### src/rtl/membus_arbiter.sv
// membus_arbiter: two-source (instruction/data) arbiter onto a single
// in-order memory/MMIO bus, with a tag FIFO routing responses back to
// the requester and a starvation counter that forces an instruction win.
module membus_arbiter #(
    parameter int unsigned ADDR_WIDTH   = 64,
    parameter int unsigned DATA_WIDTH   = 64,
    parameter int unsigned DEPTH        = 4,
    parameter int unsigned STARVE_LIMIT = 4
) (
    input  logic                        clk,
    input  logic                        rst,

    input  logic                        i_valid,
    input  logic [ADDR_WIDTH-1:0]       i_addr,
    output logic                        i_ready,
    output logic                        i_rvalid,
    output logic [DATA_WIDTH-1:0]       i_rdata,

    input  logic                        d_valid,
    input  logic [ADDR_WIDTH-1:0]       d_addr,
    input  logic                        d_wen,
    input  logic [DATA_WIDTH-1:0]       d_wdata,
    input  logic [DATA_WIDTH/8-1:0]     d_wmask,
    output logic                        d_ready,
    output logic                        d_rvalid,
    output logic [DATA_WIDTH-1:0]       d_rdata,

    output logic                        m_valid,
    output logic [ADDR_WIDTH-1:0]       m_addr,
    output logic                        m_wen,
    output logic [DATA_WIDTH-1:0]       m_wdata,
    output logic [DATA_WIDTH/8-1:0]     m_wmask,
    input  logic                        m_ready,
    input  logic                        m_rvalid,
    input  logic [DATA_WIDTH-1:0]       m_rdata,

    output logic [$clog2(DEPTH+1)-1:0]  outstanding,
    output logic                        err_unexpected_rsp
);

    localparam int unsigned OW = $clog2(DEPTH + 1);
    localparam int unsigned PW = $clog2(DEPTH);
    localparam int unsigned SW = $clog2(STARVE_LIMIT + 1);

    typedef enum logic {
        TAG_I = 1'b0,
        TAG_D = 1'b1
    } tag_t;

    tag_t           tag_mem [DEPTH];
    logic [PW-1:0]  wr_ptr;
    logic [PW-1:0]  rd_ptr;
    logic [SW-1:0]  starve_cnt;

    tag_t           grant;
    tag_t           head;
    logic           full;
    logic           empty;
    logic           starved;
    logic           push;
    logic           pop;

    // Grant selection, request forwarding and response routing
    always_comb begin
        full    = (outstanding == OW'(DEPTH));
        empty   = (outstanding == '0);
        starved = i_valid && (starve_cnt == SW'(STARVE_LIMIT));
        grant   = (d_valid && !starved) ? TAG_D : TAG_I;
        head    = tag_mem[rd_ptr];

        m_valid = !rst && (i_valid || d_valid) && !full;
        i_ready = !rst && m_ready && !full && (grant == TAG_I);
        d_ready = !rst && m_ready && !full && (grant == TAG_D);
        push    = m_valid && m_ready;
        pop     = !rst && m_rvalid && !empty;

        if (grant == TAG_D) begin
            m_addr  = d_addr;
            m_wen   = d_wen;
            m_wdata = d_wdata;
            m_wmask = d_wmask;
        end else begin
            m_addr  = i_addr;
            m_wen   = 1'b0;
            m_wdata = '0;
            m_wmask = '0;
        end

        i_rvalid = pop && (head == TAG_I);
        d_rvalid = pop && (head == TAG_D);
        i_rdata  = m_rdata;
        d_rdata  = m_rdata;
    end

    // Tag storage; contents are don't-care until written, so no reset
    always_ff @(posedge clk) begin
        if (push) begin
            tag_mem[wr_ptr] <= grant;
        end
    end

    // FIFO pointers, occupancy and the sticky protocol-error flag
    always_ff @(posedge clk or posedge rst) begin
        if (rst) begin
            wr_ptr             <= '0;
            rd_ptr             <= '0;
            outstanding        <= '0;
            err_unexpected_rsp <= 1'b0;
        end else begin
            if (push) begin
                wr_ptr <= wr_ptr + PW'(1);
            end
            if (pop) begin
                rd_ptr <= rd_ptr + PW'(1);
            end
            outstanding <= outstanding + OW'(push) - OW'(pop);
            if (m_rvalid && empty) begin
                err_unexpected_rsp <= 1'b1;
            end
        end
    end

    // Consecutive data wins while instruction waits, saturating at the limit
    always_ff @(posedge clk or posedge rst) begin
        if (rst) begin
            starve_cnt <= '0;
        end else if (!i_valid || (push && grant == TAG_I)) begin
            starve_cnt <= '0;
        end else if (push && grant == TAG_D) begin
            if (starve_cnt != SW'(STARVE_LIMIT)) begin
                starve_cnt <= starve_cnt + SW'(1);
            end
        end
    end

endmodule

### config.mk
export PLATFORM = asap7
export DESIGN_NAME = membus_arbiter
export DESIGN_NICKNAME = d
export VERILOG_FILES = /design/src/rtl/membus_arbiter.sv
export SDC_FILE = /design/constraint.sdc
export NUM_CORES = 1
export LEC_CHECK = 0
export ABC_AREA = 1
export BUFFER_PORTS_ARGS = -buffer_cell BUFx2_ASAP7_75t_R
export CAP_MARGIN = 20
export CORE_AREA = 1 1 17.7 17.9
export CORNER = WC
export DETAILED_ROUTE_END_ITERATION = 10
export DIE_AREA = 0 0 18.7 18.9
export PLACE_DENSITY = 0.51
export SLEW_MARGIN = 20
export SYNTH_ARGS = -nofsm -noshare
export SYNTH_HDL_FRONTEND = slang
export SYNTH_SLANG_ARGS = --single-unit
### constraint.sdc
# times in ps, capacitances in fF
create_clock -name clk -period 1060 [get_ports clk]
set_clock_uncertainty 20 [all_clocks]
set_input_delay 53 -clock clk [delete_from_list [all_inputs] [get_ports clk]]
set_output_delay 53 -clock clk [all_outputs]
set_load 1 [all_outputs]
==> results_dict.tcl <==
set metrics [dict create \
    powerDensity_nw_per_um2 1736 \
    finalMaxSlewViolations 0 \
    initial_utilization_pct 15.52 \
    hpwlAfterDp_um 2123 \
    grt_setup_unrepaired "no" \
    cts_tree "done" \
    track_usage_pct 7.692 \
    die_h_um 18.90 \
    synth_cell_types 22 \
    layout_commonest_cell "BUFx2" \
    seq_area_frac_synth_pct 12.35 \
    critPathMaxFanout 42 \
    clock_latency_ps 73 \
    use_m3_pct 9.782 \
    critPathCaptureType "output pin" \
    nNetsFinal 956 \
    cpMaxStageDelayCell "DFFASRHQNx1" \
    crit_arrival_ps 574 \
    cts_inserted_buffers 3 \
    critPathKind "flop to output pin" \
    drtIter0Drc 34 \
    drive_gt1_share_pct 76.57 \
    finalSetupViolCount 0 \
    cp_top_family "buffers and inverters" \
    max_freq_mhz 1546 \
    m4_usage_pct 9.241 \
    grt_pass1_vias 4586 \
    placed_area_um2 62.14 \
    cts_resized 0 \
    post-route-util_pct 22.78 \
    ys_ff_latch 15 \
    multi_input_comb_area_um2 25.69 \
    min_period_over_period_pct 61.02 \
    root_buffer "BUFx4" \
    wl_per_cell_um 2.964 \
    final_cell_mix "BUFx2, AND2x2, AO21x1, INVx1, NAND2x1" \
    firstDrtPassIters 2 \
    io_buffers 352 \
    final_cell_area_um2 63.44 \
    cpMostUsedCell "BUFx2" \
    outcome "finished, final reports clean" \
    critical_path_buf_inv_count 4 \
    cap_violations 0 \
    die_w_um 18.70 \
    fin_setup_tns_ps 0 \
    antenna_left 0 \
    vdd.ir_drop.worst_uv 651.2 \
    rows 62 \
    area_delta_synth_final_pct 46.80 \
    worstMarginPinSlew_ps 247.8 \
    io_pins 545 \
    cts.path.max_buffers 2 \
    min_path_type "input pin to asynchronous set/reset pin" \
    cts_htree_levels 1 \
    ys_warn_count 1 \
    avgSynthCellArea_um2 0.09354 \
    vias_per_cell 5.887 \
    gr-total-overflow 0 \
    coreArea_um2 278.4 \
    hold_viol_final 0 \
    relSlewSlack_pct 22.57 \
    regArea_um2 5.336 \
    leakagePower_nw 782.9 \
    crit_path_cell_trace "NAND2x1, OAI21x1, INVx5, BUFx16f, BUFx2, AND2x2, BUFx2" \
    design.die.area_um2 353.4 \
    post_cts.repair.setup_buffers 0 \
    antennaDiodeCount 0 \
    clk_pin_slew_ps 31 \
    finalCriticalPeriod_ps 646.8 \
    synth_cells 462 \
    cts_sinks 15 \
    use_m2_pct 15.46 \
    start_kind "flop" \
    cpPeakStageDelay_ps 116 \
    drc 0 \
    crit_required_ps 987 \
    num_vias 4751 \
    nFillCells 1343 \
    gp_congestion 0.5564 \
    top_usage_layer "M2" \
    grt_pass1_wl_um 3159 \
    syn_area_um2 43.22 \
    grt_max_degree 106 \
    drt_wl_total_um 2392 \
]
==> cell type report <==
cell class | instances | area share [%]
tie | 11 | 0.7584
timing repair buffer | 358 | 41.99
tap | 124 | 5.700
clock buffer | 4 | 0.8044
inverter | 24 | 1.839
sequential | 15 | 8.412
multi-input combinational | 271 | 40.50
==> final timing paths <==
path / start / to / slack [ps] / depth (start not counted)
max: starve_cnt[0]$_DFFE_PP0P_ / m_wdata[52] / 413 / 7
min: rst / rd_ptr[1]$_DFFE_PP0P_ / 11 / 3
max reg2reg: outstanding[1]$_DFF_PP0_ / outstanding[2]$_DFF_PP0_ / 513 / 8
min reg2reg: tag_mem[0]$_DFFE_PP_ / tag_mem[0]$_DFFE_PP_ / 75 / 3
max in group asynchronous: rst / wr_ptr[0]$_DFFE_PP0P_ / 974 / 3
min in group clk: i_valid / starve_cnt[0]$_DFFE_PP0P_ / 17 / 3
==> cells by family (layout without fill, tap and decap cells) <==
family,after synthesis,in the layout,share of synthesized area [%]
AOI/OAI and AO/OA,88,88,19.03
and+or+nand+nor,175,175,37.35
adders and majority gates,1,1,0.4723
other,1,11,0.1012
xor gates and xnor gates,7,7,2.598
DFF,15,15,12.35
buffers and inverters,175,386,28.10
==> Yosys cell counts <==
cell / count / area, um2
INVx1: 19 / 0.8311
TIEHIx1: 1 / 0.04374
NAND2x2: 2 / 0.2916
AOI21x1: 3 / 0.3499
INVx2: 5 / 0.2916
DFFHQNx1: 4 / 1.166
OA21x2: 6 / 0.6124
XOR2x2: 7 / 1.123
BUFx2: 150 / 10.94
NOR2x1: 10 / 0.8748
BUFx3: 1 / 0.08748
NOR3x1: 4 / 0.6415
AND2x2: 138 / 12.07
NAND3x1: 5 / 0.8019
OAI21x1: 10 / 1.166
DFFASRHQNx1: 11 / 4.170
FAx1: 1 / 0.2041
AND3x1: 1 / 0.08748
OA211x2: 2 / 0.2333
NAND2x1: 14 / 1.225
NOR2x2: 1 / 0.1458
AO21x1: 67 / 5.861
==> state kept, by name, indices dropped and copies added, names as in the netlist <==
register	count
err_unexpected_rsp	1
outstanding	3
rd_ptr	2
starve_cnt	3
tag_mem	4
wr_ptr	2
==> stage by stage <==
stage	cells	setup slack, ps	total power [mW]	hold slack (ps)
after global placement	799	443.8	0.09914	71.86
final	807	413.2	0.1101	11.31
after CTS	805	354.6	0.1112	11.87
after floorplan	472	532.9	0.07995	25.64
after global routing	807	388.9	0.1156	15.56
after detailed placement	799	440.1	0.09936	72.80
==> worst min-delay path, stage by stage <==
cell	delay, ps
BUFx2	23
BUFx2	33
INVx2	43
==> repair_timing <==
item,4_1_cts,5_1_grt
setup endpoints to repair,0,0
endpoints found under the hold margin,12,0
hold buffers,2,0
==> layer usage <==
| layer | vias up | wire length (um) |
|---|---|---|
| M4 | 278 | 605 |
| M3 | 475 | 663 |
| M5 | 107 | 205 |
| M1 | 1738 | - |
| M7 | - | 1 |
| M6 | 10 | 78 |
| M2 | 2143 | 837 |
==> where the power goes <==
group | internal, mW | switching [mW] | total (mW)
registers | 0.0216 | 0.00614 | 0.0278
clock network | 0.00707 | 0.00449 | 0.0116
logic | 0.0396 | 0.0304 | 0.0707
total | 0.0683 | 0.0411 | 0.110
Power figures use the tool's default switching activity.
